===== src/rtl/csi_rx_capture_ctrl_if.sv =====
// Payload stream from the CSI-2 packet handler and gated stream to the frame writer.
// The slave modport is the capture controller's view; master is the surrounding logic.
interface csi_rx_capture_ctrl_if;
   logic        vsync;
   logic        in_frame;
   logic [31:0] payload_data;
   logic        payload_enable;
   logic        payload_frame;
   logic [31:0] out_data;
   logic        out_valid;
   logic        out_sof;
   logic        out_eol;
   logic        out_eof;

   modport master (
      output vsync, in_frame, payload_data, payload_enable, payload_frame,
      input  out_data, out_valid, out_sof, out_eol, out_eof
   );

   modport slave (
      input  vsync, in_frame, payload_data, payload_enable, payload_frame,
      output out_data, out_valid, out_sof, out_eol, out_eof
   );
endinterface


===== src/rtl/csi_rx_capture_ctrl.sv =====
// Frame-capture sequencer: arm, skip N frames, gate payload of one or successive
// frames, check line/frame geometry and raise sticky error flags.
module csi_rx_capture_ctrl #(
   parameter int unsigned WCNT_W  = 16,
   parameter int unsigned LCNT_W  = 16,
   parameter int unsigned FCNT_W  = 8,
   parameter logic [23:0] TIMEOUT = 24'd16777215
) (
   input  logic                  clock_i,
   input  logic                  reset_i,
   input  logic                  arm_i,
   input  logic                  abort_i,
   input  logic                  continuous_i,
   input  logic [3:0]            skip_frames_i,
   input  logic [WCNT_W-1:0]     exp_words_i,
   input  logic [LCNT_W-1:0]     exp_lines_i,
   csi_rx_capture_ctrl_if.slave  bus,
   output logic                  busy_o,
   output logic                  done_o,
   output logic [FCNT_W-1:0]     frame_count_o,
   output logic                  err_line_len_o,
   output logic                  err_line_count_o,
   output logic                  err_sync_o,
   output logic                  err_timeout_o
);

   typedef enum logic [2:0] {
      ST_IDLE    = 3'd0,
      ST_WAIT_FS = 3'd1,
      ST_SKIP    = 3'd2,
      ST_CAPTURE = 3'd3,
      ST_DONE    = 3'd4
   } state_e;

   state_e              state_q, state_d;
   logic                cont_q, cont_d;
   logic [WCNT_W-1:0]   exp_words_q, exp_words_d;
   logic [LCNT_W-1:0]   exp_lines_q, exp_lines_d;
   logic [3:0]          skip_ctr_q, skip_ctr_d;
   logic [23:0]         tmo_q, tmo_d;
   logic [WCNT_W-1:0]   word_ctr_q, word_ctr_d;
   logic [LCNT_W-1:0]   line_ctr_q, line_ctr_d;
   logic                sof_pend_q, sof_pend_d;
   logic                abort_pend_q, abort_pend_d;
   logic                prev_in_frame_q, prev_pframe_q;

   logic [31:0]         out_data_q, out_data_d;
   logic                out_valid_q, out_valid_d;
   logic                out_sof_q, out_sof_d;
   logic                out_eol_q, out_eol_d;
   logic                out_eof_q, out_eof_d;
   logic                busy_q, busy_d;
   logic                done_q, done_d;
   logic [FCNT_W-1:0]   frame_count_q, frame_count_d;
   logic                err_line_len_q, err_line_len_d;
   logic                err_line_count_q, err_line_count_d;
   logic                err_sync_q, err_sync_d;
   logic                err_timeout_q, err_timeout_d;

   logic                frame_end;
   logic                line_end;
   logic                sync_restart;
   logic                sof_now;
   logic [WCNT_W-1:0]   word_base, word_next;
   logic [LCNT_W-1:0]   line_base, line_next;

   assign frame_end = prev_in_frame_q & ~bus.in_frame;
   assign line_end  = prev_pframe_q & ~bus.payload_frame;
   // A second frame start while the frame is still open means FE was lost.
   assign sync_restart = bus.vsync & prev_in_frame_q & bus.in_frame;

   // Next-state, counter and output-register decode.
   always_comb begin
      state_d          = state_q;
      cont_d           = cont_q;
      exp_words_d      = exp_words_q;
      exp_lines_d      = exp_lines_q;
      skip_ctr_d       = skip_ctr_q;
      tmo_d            = tmo_q;
      word_ctr_d       = word_ctr_q;
      line_ctr_d       = line_ctr_q;
      sof_pend_d       = sof_pend_q;
      abort_pend_d     = abort_pend_q;
      out_data_d       = 32'd0;
      out_valid_d      = 1'b0;
      out_sof_d        = 1'b0;
      out_eol_d        = 1'b0;
      out_eof_d        = 1'b0;
      frame_count_d    = frame_count_q;
      err_line_len_d   = err_line_len_q;
      err_line_count_d = err_line_count_q;
      err_sync_d       = err_sync_q;
      err_timeout_d    = err_timeout_q;
      sof_now          = 1'b0;
      word_base        = word_ctr_q;
      word_next        = word_ctr_q;
      line_base        = line_ctr_q;
      line_next        = line_ctr_q;

      case (state_q)
         ST_IDLE: begin
            if (arm_i) begin
               state_d          = ST_WAIT_FS;
               cont_d           = continuous_i;
               exp_words_d      = exp_words_i;
               exp_lines_d      = exp_lines_i;
               skip_ctr_d       = skip_frames_i;
               tmo_d            = 24'd0;
               abort_pend_d     = 1'b0;
               frame_count_d    = '0;
               err_line_len_d   = 1'b0;
               err_line_count_d = 1'b0;
               err_sync_d       = 1'b0;
               err_timeout_d    = 1'b0;
            end else begin
               state_d = ST_IDLE;
            end
         end

         ST_WAIT_FS: begin
            if (abort_i) begin
               state_d = ST_IDLE;
            end else if (bus.vsync) begin
               word_ctr_d = '0;
               line_ctr_d = '0;
               tmo_d      = 24'd0;
               if (skip_ctr_q != 4'd0) begin
                  state_d = ST_SKIP;
               end else begin
                  state_d    = ST_CAPTURE;
                  sof_pend_d = 1'b1;
               end
            end else if (tmo_q == (TIMEOUT - 24'd1)) begin
               err_timeout_d = 1'b1;
               state_d       = ST_IDLE;
            end else begin
               tmo_d = tmo_q + 24'd1;
            end
         end

         ST_SKIP: begin
            if (abort_i) begin
               state_d = ST_IDLE;
            end else if (frame_end) begin
               skip_ctr_d = skip_ctr_q - 4'd1;
               tmo_d      = 24'd0;
               state_d    = ST_WAIT_FS;
            end else begin
               state_d = ST_SKIP;
            end
         end

         ST_CAPTURE: begin
            if (abort_i) begin
               abort_pend_d = 1'b1;
            end else begin
               abort_pend_d = abort_pend_q;
            end

            out_valid_d = bus.payload_enable;
            out_data_d  = bus.payload_enable ? bus.payload_data : 32'd0;

            if (sync_restart) begin
               err_sync_d = 1'b1;
               word_base  = '0;
               line_base  = '0;
               sof_now    = 1'b1;
            end else begin
               sof_now    = sof_pend_q;
            end
            out_sof_d  = sof_now & bus.payload_enable;
            sof_pend_d = sof_now & ~bus.payload_enable;

            // A word arriving on the line-end cycle still belongs to the ending line.
            if (bus.payload_enable && (word_base != {WCNT_W{1'b1}})) begin
               word_next = word_base + WCNT_W'(1);
            end else begin
               word_next = word_base;
            end

            if (line_end) begin
               out_eol_d = 1'b1;
               if (word_next != exp_words_q) begin
                  err_line_len_d = 1'b1;
               end else begin
                  err_line_len_d = err_line_len_q;
               end
               if (line_base != {LCNT_W{1'b1}}) begin
                  line_next = line_base + LCNT_W'(1);
               end else begin
                  line_next = line_base;
               end
               word_ctr_d = '0;
            end else begin
               line_next  = line_base;
               word_ctr_d = word_next;
            end
            line_ctr_d = line_next;

            if (frame_end) begin
               out_eof_d     = 1'b1;
               frame_count_d = frame_count_q + FCNT_W'(1);
               word_ctr_d    = '0;
               line_ctr_d    = '0;
               if (line_next != exp_lines_q) begin
                  err_line_count_d = 1'b1;
               end else begin
                  err_line_count_d = err_line_count_q;
               end
               if (cont_q && !abort_pend_q && !abort_i) begin
                  state_d = ST_WAIT_FS;
                  tmo_d   = 24'd0;
               end else begin
                  state_d = ST_DONE;
               end
            end else begin
               state_d = ST_CAPTURE;
            end
         end

         ST_DONE: begin
            state_d = ST_IDLE;
         end

         default: begin
            state_d = ST_IDLE;
         end
      endcase

      busy_d = (state_d != ST_IDLE);
      done_d = (state_d == ST_DONE);
   end

   // State, counters, edge-detect history and registered outputs.
   always_ff @(posedge clock_i) begin
      if (reset_i) begin
         state_q          <= ST_IDLE;
         cont_q           <= 1'b0;
         exp_words_q      <= '0;
         exp_lines_q      <= '0;
         skip_ctr_q       <= 4'd0;
         tmo_q            <= 24'd0;
         word_ctr_q       <= '0;
         line_ctr_q       <= '0;
         sof_pend_q       <= 1'b0;
         abort_pend_q     <= 1'b0;
         prev_in_frame_q  <= 1'b0;
         prev_pframe_q    <= 1'b0;
         out_data_q       <= 32'd0;
         out_valid_q      <= 1'b0;
         out_sof_q        <= 1'b0;
         out_eol_q        <= 1'b0;
         out_eof_q        <= 1'b0;
         busy_q           <= 1'b0;
         done_q           <= 1'b0;
         frame_count_q    <= '0;
         err_line_len_q   <= 1'b0;
         err_line_count_q <= 1'b0;
         err_sync_q       <= 1'b0;
         err_timeout_q    <= 1'b0;
      end else begin
         state_q          <= state_d;
         cont_q           <= cont_d;
         exp_words_q      <= exp_words_d;
         exp_lines_q      <= exp_lines_d;
         skip_ctr_q       <= skip_ctr_d;
         tmo_q            <= tmo_d;
         word_ctr_q       <= word_ctr_d;
         line_ctr_q       <= line_ctr_d;
         sof_pend_q       <= sof_pend_d;
         abort_pend_q     <= abort_pend_d;
         prev_in_frame_q  <= bus.in_frame;
         prev_pframe_q    <= bus.payload_frame;
         out_data_q       <= out_data_d;
         out_valid_q      <= out_valid_d;
         out_sof_q        <= out_sof_d;
         out_eol_q        <= out_eol_d;
         out_eof_q        <= out_eof_d;
         busy_q           <= busy_d;
         done_q           <= done_d;
         frame_count_q    <= frame_count_d;
         err_line_len_q   <= err_line_len_d;
         err_line_count_q <= err_line_count_d;
         err_sync_q       <= err_sync_d;
         err_timeout_q    <= err_timeout_d;
      end
   end

   assign bus.out_data     = out_data_q;
   assign bus.out_valid    = out_valid_q;
   assign bus.out_sof      = out_sof_q;
   assign bus.out_eol      = out_eol_q;
   assign bus.out_eof      = out_eof_q;
   assign busy_o           = busy_q;
   assign done_o           = done_q;
   assign frame_count_o    = frame_count_q;
   assign err_line_len_o   = err_line_len_q;
   assign err_line_count_o = err_line_count_q;
   assign err_sync_o       = err_sync_q;
   assign err_timeout_o    = err_timeout_q;

endmodule


===== src/flat_wrapper.sv =====
// flat-port wrapper written by rule: the top's interface ports become plain ports
module csi_rx_capture_ctrl_flat 
#(
   parameter int unsigned WCNT_W  = 16,
   parameter int unsigned LCNT_W  = 16,
   parameter int unsigned FCNT_W  = 8,
   parameter logic [23:0] TIMEOUT = 24'd16777215
)
  (clock_i, reset_i, arm_i, abort_i, continuous_i, skip_frames_i, exp_words_i, exp_lines_i, busy_o, done_o, frame_count_o, err_line_len_o, err_line_count_o, err_sync_o, err_timeout_o, bus_vsync, bus_in_frame, bus_payload_data, bus_payload_enable, bus_payload_frame, bus_out_data, bus_out_valid, bus_out_sof, bus_out_eol, bus_out_eof);
  csi_rx_capture_ctrl_if bus_i ();
  input  logic clock_i;
  input  logic reset_i;
  input  logic arm_i;
  input  logic abort_i;
  input  logic continuous_i;
  input  logic [3:0] skip_frames_i;
  input  logic [WCNT_W-1:0] exp_words_i;
  input  logic [LCNT_W-1:0] exp_lines_i;
  output logic busy_o;
  output logic done_o;
  output logic [FCNT_W-1:0] frame_count_o;
  output logic err_line_len_o;
  output logic err_line_count_o;
  output logic err_sync_o;
  output logic err_timeout_o;
  input wire logic [$bits(bus_i.vsync)-1:0] bus_vsync;
  input wire logic [$bits(bus_i.in_frame)-1:0] bus_in_frame;
  input wire logic [$bits(bus_i.payload_data)-1:0] bus_payload_data;
  input wire logic [$bits(bus_i.payload_enable)-1:0] bus_payload_enable;
  input wire logic [$bits(bus_i.payload_frame)-1:0] bus_payload_frame;
  output wire logic [$bits(bus_i.out_data)-1:0] bus_out_data;
  output wire logic [$bits(bus_i.out_valid)-1:0] bus_out_valid;
  output wire logic [$bits(bus_i.out_sof)-1:0] bus_out_sof;
  output wire logic [$bits(bus_i.out_eol)-1:0] bus_out_eol;
  output wire logic [$bits(bus_i.out_eof)-1:0] bus_out_eof;
  assign bus_i.vsync = bus_vsync;
  assign bus_i.in_frame = bus_in_frame;
  assign bus_i.payload_data = bus_payload_data;
  assign bus_i.payload_enable = bus_payload_enable;
  assign bus_i.payload_frame = bus_payload_frame;
  assign bus_out_data = bus_i.out_data;
  assign bus_out_valid = bus_i.out_valid;
  assign bus_out_sof = bus_i.out_sof;
  assign bus_out_eol = bus_i.out_eol;
  assign bus_out_eof = bus_i.out_eof;
  csi_rx_capture_ctrl #(.WCNT_W(WCNT_W), .LCNT_W(LCNT_W), .FCNT_W(FCNT_W), .TIMEOUT(TIMEOUT)) u_core (.clock_i(clock_i), .reset_i(reset_i), .arm_i(arm_i), .abort_i(abort_i), .continuous_i(continuous_i), .skip_frames_i(skip_frames_i), .exp_words_i(exp_words_i), .exp_lines_i(exp_lines_i), .bus(bus_i), .busy_o(busy_o), .done_o(done_o), .frame_count_o(frame_count_o), .err_line_len_o(err_line_len_o), .err_line_count_o(err_line_count_o), .err_sync_o(err_sync_o), .err_timeout_o(err_timeout_o));
endmodule

===== config.mk =====
export PLATFORM = asap7
export DESIGN_NAME = csi_rx_capture_ctrl_flat
export DESIGN_NICKNAME = d
export VERILOG_FILES = /design/src/rtl/csi_rx_capture_ctrl_if.sv /design/src/rtl/csi_rx_capture_ctrl.sv /design/src/flat_wrapper.sv
export SDC_FILE = /design/constraint.sdc
export NUM_CORES = 1
export LEC_CHECK = 0
export BUFFER_PORTS_ARGS = -buffer_cell BUFx3_ASAP7_75t_R
export CAP_MARGIN = 20
export CORE_MARGIN = 1
export CORE_UTILIZATION = 52
export CORNER = TC
export CTS_CLUSTER_SIZE = 24
export DETAILED_ROUTE_END_ITERATION = 10
export PLACE_DENSITY = 0.78
export SLEW_MARGIN = 20
export SYNTH_ARGS = -nofsm -noshare
export SYNTH_HDL_FRONTEND = slang
export SYNTH_SLANG_ARGS = --single-unit

===== constraint.sdc =====
# times in ps, capacitances in fF
create_clock -name clock_i -period 440 [get_ports clock_i]
set_input_delay 88 -clock clock_i [delete_from_list [all_inputs] [get_ports clock_i]]
set_output_delay 88 -clock clock_i [all_outputs]
set_load 1 [all_outputs]

**After elaboration in Yosys (flattened, before gate mapping)**

Index checks and enable logic that the tools add are counted.

- $add $sub $neg: 5
- Multiply operators: 0
- Divide/modulo/power cells: 0
- Magnitude comparators: 0
- Equal/unequal tests: 25
- Shifts and indexed selects: 0
- Multiplexer cells: 65
- Bitwise gates (word level): 10
- Reductions and logical operators: 26

Operators by type and width:

| cell | number |
|---|---|
| $mux 16 | 14 |
| $mux 24 | 8 |
| $pmux 24 s4 | 1 |
| $pmux 16 s2 | 2 |
| $add 16x1->16 const B | 2 |
| $ne 16x16->1 | 2 |
| $ne 16x16->1 const B | 2 |
| $add 24x1->24 const B | 1 |
| $eq 24x24->1 const B | 1 |
| $mux 1 | 19 |
| $mux 3 | 6 |
| $mux 8 | 2 |
| $ne 2x1->1 const B | 8 |
| $pmux 8 s2 | 1 |
| $reduce_and 4->1 | 4 |
| $ne 2x2->1 const B | 7 |
| $mux 4 | 3 |
| $pmux 1 s2 | 6 |
| $pmux 3 s4 | 1 |
| $reduce_and 3->1 | 4 |
| $add 8x1->8 const B | 1 |
| $pmux 4 s2 | 1 |
| $reduce_and 8->1 | 1 |
| $reduce_bool 2->1 | 4 |
| 17 further kinds | 30 |

- Bits in registers: 150
- Latch bits: 0
- RAM bits: 0
- Memory bits (read-only): 0
- Output and inout port bits: 50
- Word-level logic and storage cells: 155
- Memories kept: 0

**Longest topological paths before layout**

Gate-level depths: netlist of the first run.

- Depth in word-level cells: 12
- Depth in mapped cells: 11
- Gate-level depth less buffers: 9

**Worst setup path before layout of the first run**

No wires, ideal clock.

- Kind: in2reg
- Start: in bus_in_frame
- End: reg u_core.tmo_q[22]
- Library setup time: 21.6 ps
- Data arrival time: 441.7 ps
- Data required time: 418.4 ps
- Slack: -23.3 ps
- Stages: 10
- Path buffers: 1
- Path through: OR2x2 AND4x1 BUFx4f AO211x2 OR5x1 OR5x1 OR3x2 OR2x2 OR4x1 AOI211x1

- Cells in the longest elaborated chain, start to end: 4
- Elaborated cells between the ends (all ways): 5
- Those cells by class: 2 x eq/ne; 2 x bitwise; 1 x reduce/logical

Ends and longest elaborated chain:

| element | line | RTL |
|---|---|---|
| from (decl) | flat_wrapper.sv:27 | `input wire logic [$bits(bus_i.in_frame)-1:0] bus_in_frame;` |
| $not 1->1 (*) | csi_rx_capture_ctrl.sv:67 | `assign frame_end = prev_in_frame_q & ~bus.in_frame;` |
| $and 1x1->1 (*) | csi_rx_capture_ctrl.sv:67 |  |
| $ne 2x1->1 (no source line) | - |  |
| $reduce_and 8->1 (no source line) (*) | - |  |
| to (signal assigned) | csi_rx_capture_ctrl.sv:267 | `tmo_q <= tmo_d;` |
| to (decl) | csi_rx_capture_ctrl.sv:40 | `logic [23:0] tmo_q, tmo_d;` |

Every way passes the cells marked *; elsewhere a longest branch is shown, timed or not.
A chain may end at the register's enable or synchronous reset.

**Worst setup path in the final report of the first run**

- Start: reg u_core.line_ctr_q[0]
- End: reg u_core.err_line_count_q, in the netlist u_core.err_line_count_o

- Cells in the longest elaborated chain, start to end: 9
- Elaborated cells between the ends (all ways): 10
- Those cells by class: 1 x add/sub; 3 x eq/ne; 5 x mux; 1 x reduce/logical

Ends and longest elaborated chain:

| element | line | RTL |
|---|---|---|
| from (decl) | csi_rx_capture_ctrl.sv:42 | `logic [LCNT_W-1:0] line_ctr_q, line_ctr_d;` |
| from (signal assigned) | csi_rx_capture_ctrl.sv:269 | `line_ctr_q <= line_ctr_d;` |
| $mux 16 (*) | csi_rx_capture_ctrl.sv:163 | `if (sync_restart) begin` |
| $mux 16 (*) | csi_rx_capture_ctrl.sv:100 | `case (state_q)` |
| $add 16x1->16 / $ne 16x16->1 (equally long branches) | csi_rx_capture_ctrl.sv:189, csi_rx_capture_ctrl.sv:188 |  |
| $mux 16 | csi_rx_capture_ctrl.sv:188 | `if (line_base != {LCNT_W{1'b1}}) begin` |
| $mux 16 (*) | csi_rx_capture_ctrl.sv:181 | `if (line_end) begin` |
| $mux 16 (*) | csi_rx_capture_ctrl.sv:100 |  |
| $ne 16x16->1 (*) | csi_rx_capture_ctrl.sv:205 | `if (line_next != exp_lines_q) begin` |
| $ne 2x1->1 (no source line) (*) | - |  |
| $reduce_and 4->1 (no source line) (*) | - |  |
| to (signal assigned) | csi_rx_capture_ctrl.sv:283 | `err_line_count_q <= err_line_count_d;` |
| to (decl) | csi_rx_capture_ctrl.sv:56 | `logic err_line_count_q, err_line_count_d;` |

Every way passes the cells marked *; elsewhere a longest branch is shown, timed or not. The select of a mux whose other input is x is not followed.

==> PnR_summary.wiki, run 1 <==
{| class="wikitable"
! Metric !! Value
|-
| Effective utilization at floorplan || 52.7%
|-
| Critical Path Most Common Cell || OR5x1
|-
| Worst hold slack after final layout || 19.5 ps
|-
| Total inserted antenna cells || 0
|-
| Total number of vias || 8,170
|-
| Largest net degree at the start of global routing || 63
|-
| Mean number of vias per cell || 7.08
|-
| Xor and xnor area share after synthesis || 7.70%
|-
| Power Dens Cells || 6930 mW/mm^2
|-
| Fin crit period || 420 ps
|-
| Post-synthesis net count || 944
|-
| TritonCTS clock tree || built
|-
| Layout net count || 1,110
|-
| Number of warnings reported in the yosys synthesis log || 1
|-
| Worst setup margin || 20.0 ps
|-
| Category of the worst setup path capture point || flop
|-
| Overall die width || 16.7 um
|-
| Capturing element of the worst setup path || u_core.err_line_count_o
|-
| Number of instances resized during post-cts repair || 0
|-
| Longest Clk Path Bufs || 2
|-
| Clock root cell || BUFx4
|-
| Number of cell rows || 54
|-
| Transition at the pin with the smallest max-transition slack || 165 ps
|-
| Top cells by area, synth || DFFHQNx1 (39%), AND2x2 (6.0%), XNOR2x2 (4.8%), NAND2x1 (4.5%), OA211x2 (4.1%)
|-
| Number of setup violations in the final report || 0
|-
| Largest stage delay on the critical path || 72 ps
|-
| R2R Path Start || u_core.line_ctr_q[0]
|-
| Startpoint of the lowest-slack hold path || bus_payload_data[26]
|-
| Number of setup buffers added after CTS || 0
|-
| Post-synthesis cell type count || 36
|-
| Relative slew margins || 48.3%
|-
| Startpoint kind of the worst setup timing path || flop
|-
| Clock network latency to the later pin of the worst-skew pair || 89 ps
|-
| Worst Setup Path Type || reg -> reg
|-
| Sum of negative setup slack || 0 ps
|-
| Fraction of the mapped netlist area in compound gates || 19.4%
|-
| Sequential fraction of the synthesis area || 38.6%
|-
| Syn Area/Cell || 0.130 sq um
|-
| Post-DRT Antenna Nets || 0
|-
| Fin crit share || 95.5%
|-
| TritonCTS buffer count || 17
|-
| Post-synthesis simple-gate area fraction || 27.9%
|-
| Arrival @ worst endpoint || 490 ps
|-
| Sinks on the clock net || 149
|-
| Fraction of registers with async set/reset || 0%
|-
| Family with the most delay on the worst path || simple AND/OR/NAND/NOR gates
|-
| Detailed router's first-iteration violation count || 173
|-
| Setup WS pre-CTS || -7.62 ps
|-
| Wire length reported by the detailed router || 2220 um
|-
| Data required, critical path || 510 ps
|-
| Cell type with the highest aggregate area in the netlist || DFFHQNx1
|-
| Via count of the first global-routing pass || 7,398
|-
| Static Leakage || 138 nW
|-
| First-pass iteration count of the detailed router || 4
|-
| Maximum VDD drop || 3.28 mV
|-
| Post-synthesis cell area || 112 sq um
|-
| Timing startpoint of the critical path || u_core.line_ctr_q[0]
|-
| Register-to-register setup slack || 20 ps
|-
| HP Class || in -> reg
|-
| Number of hold-slack violations in the final timing report || 0
|-
| Post-route clock skew || 9.09 ps
|-
| Arithmetic-cell share of the synthesized area counting full adders, half adders and majority gates || 0%
|-
| Reg clk slew, reported paths || 18 ps
|-
| Number of primary I/O pins || 127
|-
| Detailed-placement wirelength estimate || 1640 um
|-
| Count of hold buffers inserted by post-cts repair || 0
|-
| CP Cell Sequence || OR3x1 > AO21x1 > OR5x1 > XNOR2x2 > AND3x1 > OR5x1 > OR5x1 > AOI21x1 > OA21x2
|-
| Endpoint of the most critical register-to-register path || u_core.err_line_count_o
|-
| Maximum level of the CTS H-tree || 4
|-
| Total global routing overflow || 0
|-
| Max stage delay cell, worst path || DFFHQNx1
|-
| Placeable Area || 213 sq um
|-
| Share of final-layout standard cells stronger than drive strength 1 || 44.3%
|-
| Routed length per instance || 1.93 um
|-
| Setup repair after global routing missed its margin || false
|-
| Critical Path Fanout Max || 6
|-
| Run status || finished, final reports clean
|-
| Logic depth of the worst setup path including buffers || 9
|-
| # port buffers || 126
|-
| Pins Over Slew Limit || 0
|-
| Utilization of the core after routing || 63.9%
|-
| Main flop type after synthesis || DFFHQNx1
|-
| DRC viols || 0
|-
| Full die area || 279 sq um
|-
| Highest achievable clock rate || 2.38 GHz
|-
| Die Ht || 16.7 um
|-
| Synthesized instance count || 867
|-
| Count of cells along the worst register-to-register path || 9
|-
| Area growth syn-to-layout || 21.3%
|-
| Number of register bits inferred by synthesis || 149
|-
| Area share of the largest cell type after synthesis || 38.6%
|-
| Global Route Usage Sum || 9.74%
|-
| First-pass GRT wire length || 3580 um
|-
| Crit path buf inv count || 0
|-
| Final weighted congestion in routability-driven placement || 0.577
|-
| Combinational family with the most area after synthesis || simple AND/OR/NAND/NOR gates
|-
| # Max-Cap Violations || 0
|}
-- layer usage --
layer / track usage, % / wire, um / part of all wire, %
M2: 24.8 / 945 / 43
M3: 17.7 / 995 / 45
M4: 3.10 / 234 / 11
M5: 2.21 / 46 / 2.1
M6: 0 / 0 / 0
M7: 0 / 0 / 0
-- cell usage after synthesis (all sizes together), types with 2 or more instances --
cell type,number
OR4,26
OR2,28
NOR2,42
AOI22,2
AND4,4
INV,93
AO211,3
OA21,31
BUF,41
AO22,2
AO21,43
OAI21,15
AO221,8
AND3,41
DFFHQN,149
AO32,7
XNOR2,34
AOI21,10
OR5,14
OAI22,16
NAND2,58
AND2,77
OA211,40
OA31,2
OR3,46
AOI211,4
OA22,4
XOR2,20
NOR3,5
-- worst register-to-register path, delay by kind of cell, from the launching register on --
| family | cells | stage delay (ps) |
|---|---|---|
| compound gates | 3 | 75 |
| xor+xnor | 1 | 34 |
| flops | 1 | 72 |
| simple gates | 5 | 221 |
-- through the flow --
stage                     instance area [sq um]  instances  power (mW)
after floorplan                             113        867       0.508
after global placement                      129       1122       0.534
after detailed placement                    129       1122       0.534
after CTS                                   136       1154       0.948
after global routing                        136       1154       0.967
final                                       136       1154       0.945
-- kinds of logic (layout without fill, tap and decap cells) --
| logic type | count (synthesis) | after routing |
|---|---|---|
| xor gates and xnor gates | 54 | 54 |
| buffers and inverters | 134 | 313 |
| DFF | 149 | 149 |
| AOI/OAI and AO/OA | 187 | 187 |
| and+or+nand+nor | 343 | 343 |
-- power breakdown --
group | leakage, nW | internal (mW) | switching (mW)
clock network | 8.67 | 0.235 | 0.190
registers | 32.9 | 0.415 | 0.0100
logic | 96.2 | 0.0534 | 0.0428
total | 138 | 0.703 | 0.242
-- final cells by class --
class                   instances  area [sq um]
clock buffers                  20          4.45
clock inverters                12          2.70
fillers                      1045          77.0
inverters                      93          4.10
multi-input cells             584          62.0
flip-flops and latches        149          43.4
well taps                     108          3.15
repair buffers                188          16.6
-- worst min-delay path by stage --
| stage | cells past startpoint | slack (ps) | to |
|---|---|---|---|
| floorplan | 1 | 57 | u_core.err_timeout_o |
| global placement | 1 | 60 | u_core.err_timeout_o |
| detailed placement | 1 | 62 | u_core.err_timeout_o |
| CTS | 2 | 18 | u_core.bus.out_data[5] |
| global route | 2 | 14 | u_core.bus.out_data[23] |
| finish | 2 | 20 | u_core.bus.out_data[26] |
-- flip-flops by register name (all words and copies together) (netlist names), 4 cells and up --
name / cells
u_core.exp_lines_q: 16
u_core.frame_count_o: 8
u_core.skip_ctr_q: 4
u_core.line_ctr_q: 16
u_core.tmo_q: 24
u_core.word_ctr_q: 16
u_core.bus.out_data: 32
u_core.exp_words_q: 16
-- layout by cell type (no fill, tap or decap), types with 20 or more instances in the layout --
master	instances
BUFx3	186
NAND2x1	58
OR3x1	45
AND2x2	77
XOR2x2	20
DFFHQNx1	149
INVx1	91
OA21x2	31
NOR2x1	42
OA211x2	40
AND3x1	41
AO21x1	43
OR2x2	28
OR4x1	26
XNOR2x2	34
(Power assumes the default switching activity.)
==> inputs of run 2 (changes only) <==
Settings changed: SETUP_SLACK_MARGIN from default to 30.0.
==> run 2 against run 1 <==
  * Worst setup slack improved by 12 ps
  * Clock-buffer cell count is 3 higher
  * Cell area grew 0.44%
  * Die area is the same
  * Final cell count grew 0.87%
  * Highest routed layer unchanged
  * Maximum frequency is 3.1% higher
  * First-iteration DRC count up 20%
  * Clock power shrank 0.9%
==> PnR_summary.wiki, run 2 (synthesis results as in run 1) <==
{| class="wikitable"
! Metric !! Value
|-
| Run status || finished, final reports clean
|-
| Reported net switching power || 0.226 mW
|-
| Routed length per instance || 1.91 um
|-
| R2R Path Start || u_core.prev_in_frame_q
|-
| Sinks on the clock net || 149
|-
| Design internal power || 0.718 mW
|-
| TritonCTS buffer count || 17
|-
| Pins Over Slew Limit || 0
|-
| Area growth syn-to-layout || 21.8%
|-
| Count of hold buffers inserted by post-cts repair || 0
|-
| Share of final-layout standard cells stronger than drive strength 1 || 45.4%
|-
| Category of the worst setup path capture point || flop
|-
| Sum of negative setup slack || 0 ps
|-
| Final weighted congestion in routability-driven placement || 0.591
|-
| Part of the power in registers || 45.1%
|-
| Hold Path End || u_core.bus.out_data[13]
|-
| Area occupied by multi-input gates || 62.2 sq um
|-
| Flip-flop count of the largest register, all copies and words added || 32
|-
| Relative slew margins || 49.8%
|-
| Clock share of power || 44.5%
|-
| Transition at the pin with the smallest max-transition slack || 161 ps
|-
| Reg clk slew, reported paths || 17 ps
|-
| Worst setup margin || 32.4 ps
|-
| Full die area || 279 sq um
|-
| Detailed router's first-iteration violation count || 207
|-
| Mean number of vias per cell || 7.06
|-
| Footprint of the flip-flops and latches || 43.5 sq um
|-
| Placeable Area || 213 sq um
|-
| Longest Clk Path Bufs || 2
|-
| TritonCTS clock tree || built
|-
| Data required, critical path || 518 ps
|-
| Startpoint kind of the worst setup timing path || flop
|-
| Worst hold stages || 2
|-
| Clock root cell || BUFx4
|-
| Startpoint of the lowest-slack hold path || bus_payload_data[13]
|-
| Total inserted antenna cells || 0
|-
| Layout net count || 1,120
|-
| Die Ht || 16.7 um
|-
| Number of setup violations in the final report || 0
|-
| Setup WS pre-CTS || -1.83 ps
|-
| Post-route clock skew || 6.33 ps
|-
| # port buffers || 126
|-
| Effective utilization at floorplan || 52.7%
|-
| Cell count after placement || 1,109
|-
| First-pass GRT wire length || 3500 um
|-
| Post-DRT Antenna Nets || 0
|-
| Setup repair after global routing missed its margin || true
|-
| Utilization of the core after routing || 64.2%
|-
| Count of cells along the worst register-to-register path || 10
|-
| Total global routing overflow || 0
|-
| First-pass iteration count of the detailed router || 4
|-
| Final standard cell count with taps included and fillers excluded || 1,164
|-
| Commonest non-fill, non-tap cell in the layout || BUFx3
|-
| Worst Setup Path Type || reg -> reg
|-
| Arrival @ worst endpoint || 486 ps
|-
| Global Route Usage Sum || 9.50%
|-
| Detailed-placement wirelength estimate || 1610 um
|-
| Maximum VDD drop || 2.44 mV
|-
| Number of hold-slack violations in the final timing report || 0
|-
| Top library cells by usage in the layout, fill and taps aside || BUFx3 (191), DFFHQNx1 (148), INVx1 (90), AND2x2 (76), NAND2x1 (57)
|-
| Combinational cell fraction of total power || 10.4%
|-
| DRC viols || 0
|-
| # fillers || 1,091
|-
| Maximum level of the CTS H-tree || 4
|-
| Overall die width || 16.7 um
|-
| # Max-Cap Violations || 0
|-
| Highest achievable clock rate || 2.45 GHz
|-
| Number of cell rows || 54
|-
| Wire length reported by the detailed router || 2220 um
|-
| Largest net degree at the start of global routing || 63
|-
| Static Leakage || 141 nW
|-
| Endpoint of the most critical register-to-register path || u_core.err_line_len_o
|-
| Critical Path Fanout Max || 9
|-
| Number of primary I/O pins || 127
|-
| Via count of the first global-routing pass || 7,428
|-
| Fin crit period || 408 ps
|-
| Register-to-register setup slack || 32 ps
|-
| HP Class || in -> reg
|-
| Clock network latency to the later pin of the worst-skew pair || 86 ps
|-
| Worst hold slack after final layout || 20.9 ps
|-
| Fin crit share || 92.6%
|-
| Power Dens Cells || 6890 mW/mm^2
|-
| Sw frac || 23.9%
|-
| Total number of vias || 8,217
|}
==> run 2: final cells by class <==
type	instances	share of cell area (%)
flip-flops and latches	149	31.7
clock buffers	23	3.61
inverters	93	3.00
clock inverters	9	0.990
multi-input cells	584	45.4
well taps	108	2.30
repair buffers	198	12.9
==> run 2: metrics by stage <==
| stage | instance area [sq um] | total power [mW] |
|---|---|---|
| floorplan | 113 | 0.508 |
| global placement | 128 | 0.534 |
| detailed placement | 128 | 0.535 |
| CTS | 135 | 0.947 |
| global route | 137 | 0.965 |
| finish | 137 | 0.944 |
==> run 2: power by group through the flow <==
stage,Clock [mW],Sequential [mW],Combinational [mW]
after global routing,0.437,0.425,0.103
after global placement,0,0.439,0.0956
final,0.420,0.425,0.0983
after floorplan,0,0.437,0.0709
after CTS,0.424,0.425,0.0970
after detailed placement,0,0.439,0.0961
==> run 2: metal layers <==
metal  vias to the layer above  wire length [um]  track usage (%)  part of all wire (%)
M1                        3318                 -                -                     -
M2                        4342               912             23.8                    41
M3                         480              1010             17.4                    46
M4                          77               233             3.09                    11
M5                           0                60             2.23                   2.7
M6                           0                 0                0                     0
M7                           -                 0                0                     0
==> run 2: how the worst max path moves through the flow <==
stage                                 startpoint                      end  cells after the start
after floorplan                     bus_in_frame         u_core.tmo_q[22]                     10
after global placement              bus_in_frame  u_core.err_line_count_o                     11
after detailed placement            bus_in_frame  u_core.err_line_count_o                     11
after CTS                 u_core.prev_in_frame_q    u_core.err_line_len_o                     11
after global routing      u_core.prev_in_frame_q    u_core.err_line_len_o                     10
final                     u_core.prev_in_frame_q    u_core.err_line_len_o                     10
==> run 2: critical path, stage by stage (launching register included) <==
cell,delay (ps)
DFFHQNx1,58
INVx2,12
BUFx6f,23
AND3x4,28
OR4x2,55
OA21x2,41
XOR2x2,31
OR4x1,36
OR5x1,39
OR5x1,48
OA22x2,27
==> run 2: timing repair <==
action	CTS	global route
gates resized for setup	1	7
pin swaps	3	6
gates cloned	0	1
setup endpoints to repair	4	6
setup buffers	4	18
==> inputs of run 3 (changes only) <==
Settings changed: PLACE_DENSITY 0.78 to default, PLACE_DENSITY_LB_ADDON from default to 0.3, RECOVER_POWER from default to 50.
==> run 3 against run 2 <==
  * Sequential power hardly changed
  * Routed wire length is 0.27% higher
  * Largest cell class unchanged
  * Critical path depth is 1 lower
  * First-iteration DRC count is 14% lower
==> PnR_summary.wiki, run 3 (synthesis results as in run 1) <==
{| class="wikitable"
! Metric !! Value
|-
| Data required, critical path || 509 ps
|-
| Number of setup violations in the final report || 0
|-
| # fillers || 1,108
|-
| Critical Path Fanout Max || 8
|-
| HP Class || in -> reg
|-
| Static Leakage || 136 nW
|-
| Number of hold-slack violations in the final timing report || 0
|-
| Setup WS pre-CTS || -3.01 ps
|-
| Top library cells by usage in the layout, fill and taps aside || DFFHQNx1 (149), BUFx3 (139), INVx1 (91), AND2x2 (76), BUFx2 (59)
|-
| Detailed-placement wirelength estimate || 1600 um
|-
| Commonest non-fill, non-tap cell in the layout || DFFHQNx1
|-
| Longest Clk Path Bufs || 2
|-
| Layout net count || 1,123
|-
| Die Ht || 16.7 um
|-
| Reg clk slew, reported paths || 18 ps
|-
| Overall die width || 16.7 um
|-
| Final weighted congestion in routability-driven placement || 0.582
|-
| Placeable Area || 213 sq um
|-
| Maximum VDD drop || 3.12 mV
|-
| Share of final-layout standard cells stronger than drive strength 1 || 45.2%
|-
| Footprint of the flip-flops and latches || 43.4 sq um
|-
| Power Dens Cells || 6690 mW/mm^2
|-
| Category of the worst setup path capture point || flop
|-
| Utilization of the core after routing || 63.6%
|-
| Transition at the pin with the smallest max-transition slack || 264 ps
|-
| Arrival @ worst endpoint || 483 ps
|-
| Relative slew margins || 17.5%
|-
| Area occupied by multi-input gates || 62.0 sq um
|-
| Routed length per instance || 1.91 um
|-
| Worst setup margin || 26.0 ps
|-
| Clock network latency to the later pin of the worst-skew pair || 86 ps
|-
| Effective utilization at floorplan || 52.7%
|-
| Startpoint kind of the worst setup timing path || flop
|-
| TritonCTS buffer count || 17
|-
| Area growth syn-to-layout || 20.6%
|-
| Full die area || 279 sq um
|-
| Fin crit period || 414 ps
|-
| First-pass iteration count of the detailed router || 4
|-
| Area after DPL || 128 sq um
|-
| Highest achievable clock rate || 2.42 GHz
|-
| Global Route Usage Sum || 9.57%
|-
| Clock root cell || BUFx4
|-
| Total inserted antenna cells || 0
|-
| Count of hold buffers inserted by post-cts repair || 0
|-
| Run status || finished, final reports clean
|-
| Sinks on the clock net || 149
|-
| Largest net degree at the start of global routing || 63
|-
| Flip-flop count of the largest register, all copies and words added || 32
|-
| Wire length reported by the detailed router || 2230 um
|-
| Via count of the first global-routing pass || 7,357
|-
| # port buffers || 126
|-
| Total number of vias || 8,287
|-
| First-pass GRT wire length || 3530 um
|-
| Detailed router's first-iteration violation count || 179
|-
| Post-DRT Antenna Nets || 0
|-
| Post-route clock skew || 6.67 ps
|-
| Setup repair after global routing missed its margin || true
|-
| Mean number of vias per cell || 7.10
|-
| Sum of negative setup slack || 0 ps
|-
| Pins Over Slew Limit || 0
|-
| Total global routing overflow || 0
|-
| # Max-Cap Violations || 0
|-
| Number of primary I/O pins || 127
|-
| Fin crit share || 94.1%
|-
| DRC viols || 0
|-
| TritonCTS clock tree || built
|-
| Number of cell rows || 54
|-
| Worst Setup Path Type || reg -> reg
|-
| Final Cell Area || 136 sq um
|-
| Maximum level of the CTS H-tree || 4
|}
[run 3: cell types whose count changed in the layout (fill, tap and decap cells not counted), moves of 2 or more]
cell / before / now
BUFx2: 3 / 59
BUFx3: 191 / 139
BUFx24: 3 / 1
BUFx6f: 5 / 3
CKINVDCx5p33: 0 / 2
INVx5: 2 / 4
[run 3: path summary, 6_finish.rpt]
kind,start,to,slack (ps),depth (start not counted)
max,u_core.state_q[0],u_core.tmo_q[22],26,9
min,bus_payload_data[12],u_core.bus.out_data[12],19,2
max reg2reg,u_core.state_q[0],u_core.tmo_q[22],26,9
min reg2reg,u_core.err_timeout_o,u_core.err_timeout_o,62,1
[run 3: per-stage QoR]
stage / hold slack [ps] / power (mW) / instances
after floorplan: 56.8 / 0.508 / 867
after global placement: 60.1 / 0.533 / 1108
after detailed placement: 60.0 / 0.534 / 1108
after CTS: 16.5 / 0.912 / 1148
after global routing: 13.8 / 0.930 / 1167
final: 19.0 / 0.908 / 1167
[run 3: routing by layer]
layer | global-route usage (%) | wire length, um
M7 | 0 | 0
M6 | 0 | 0
M5 | 2.21 | 47
M4 | 2.81 | 215
M3 | 17.4 | 1000
M2 | 24.5 | 958
[run 3: final cells by class]
| type | count | share of cell area, % |
|---|---|---|
| clock buffer | 19 | 2.89 |
| clock inverter | 13 | 1.62 |
| inverter | 93 | 3.02 |
| multi-input combinational | 584 | 45.7 |
| sequential | 149 | 32.0 |
| tap | 108 | 2.32 |
| timing repair buffer | 201 | 12.5 |
[run 3: timing repair]
| item | in CTS | in global routing |
|---|---|---|
| setup buffers | 7 | 18 |
| pin swaps | 1 | 21 |
| hold endpoints to repair | 0 | 0 |
| setup endpoints to repair | 3 | 7 |
| resized for setup | 1 | 5 |
| gates cloned | 1 | 1 |
[run 3: critical path: stages (launching register included)]
cell	delay, ps
DFFHQNx1	71
INVx1	38
AND4x1	31
AO211x2	27
OR5x1	49
OR5x1	48
OR3x2	46
OR2x2	31
OR4x1	40
AOI211x1	15
[run 3: report_power, final]
| part | internal, mW | switching (mW) | total, mW |
|---|---|---|---|
| Clock | 0.204 | 0.181 | 0.386 |
| Combinational | 0.0545 | 0.0433 | 0.0979 |
| Sequential | 0.415 | 0.00945 | 0.424 |
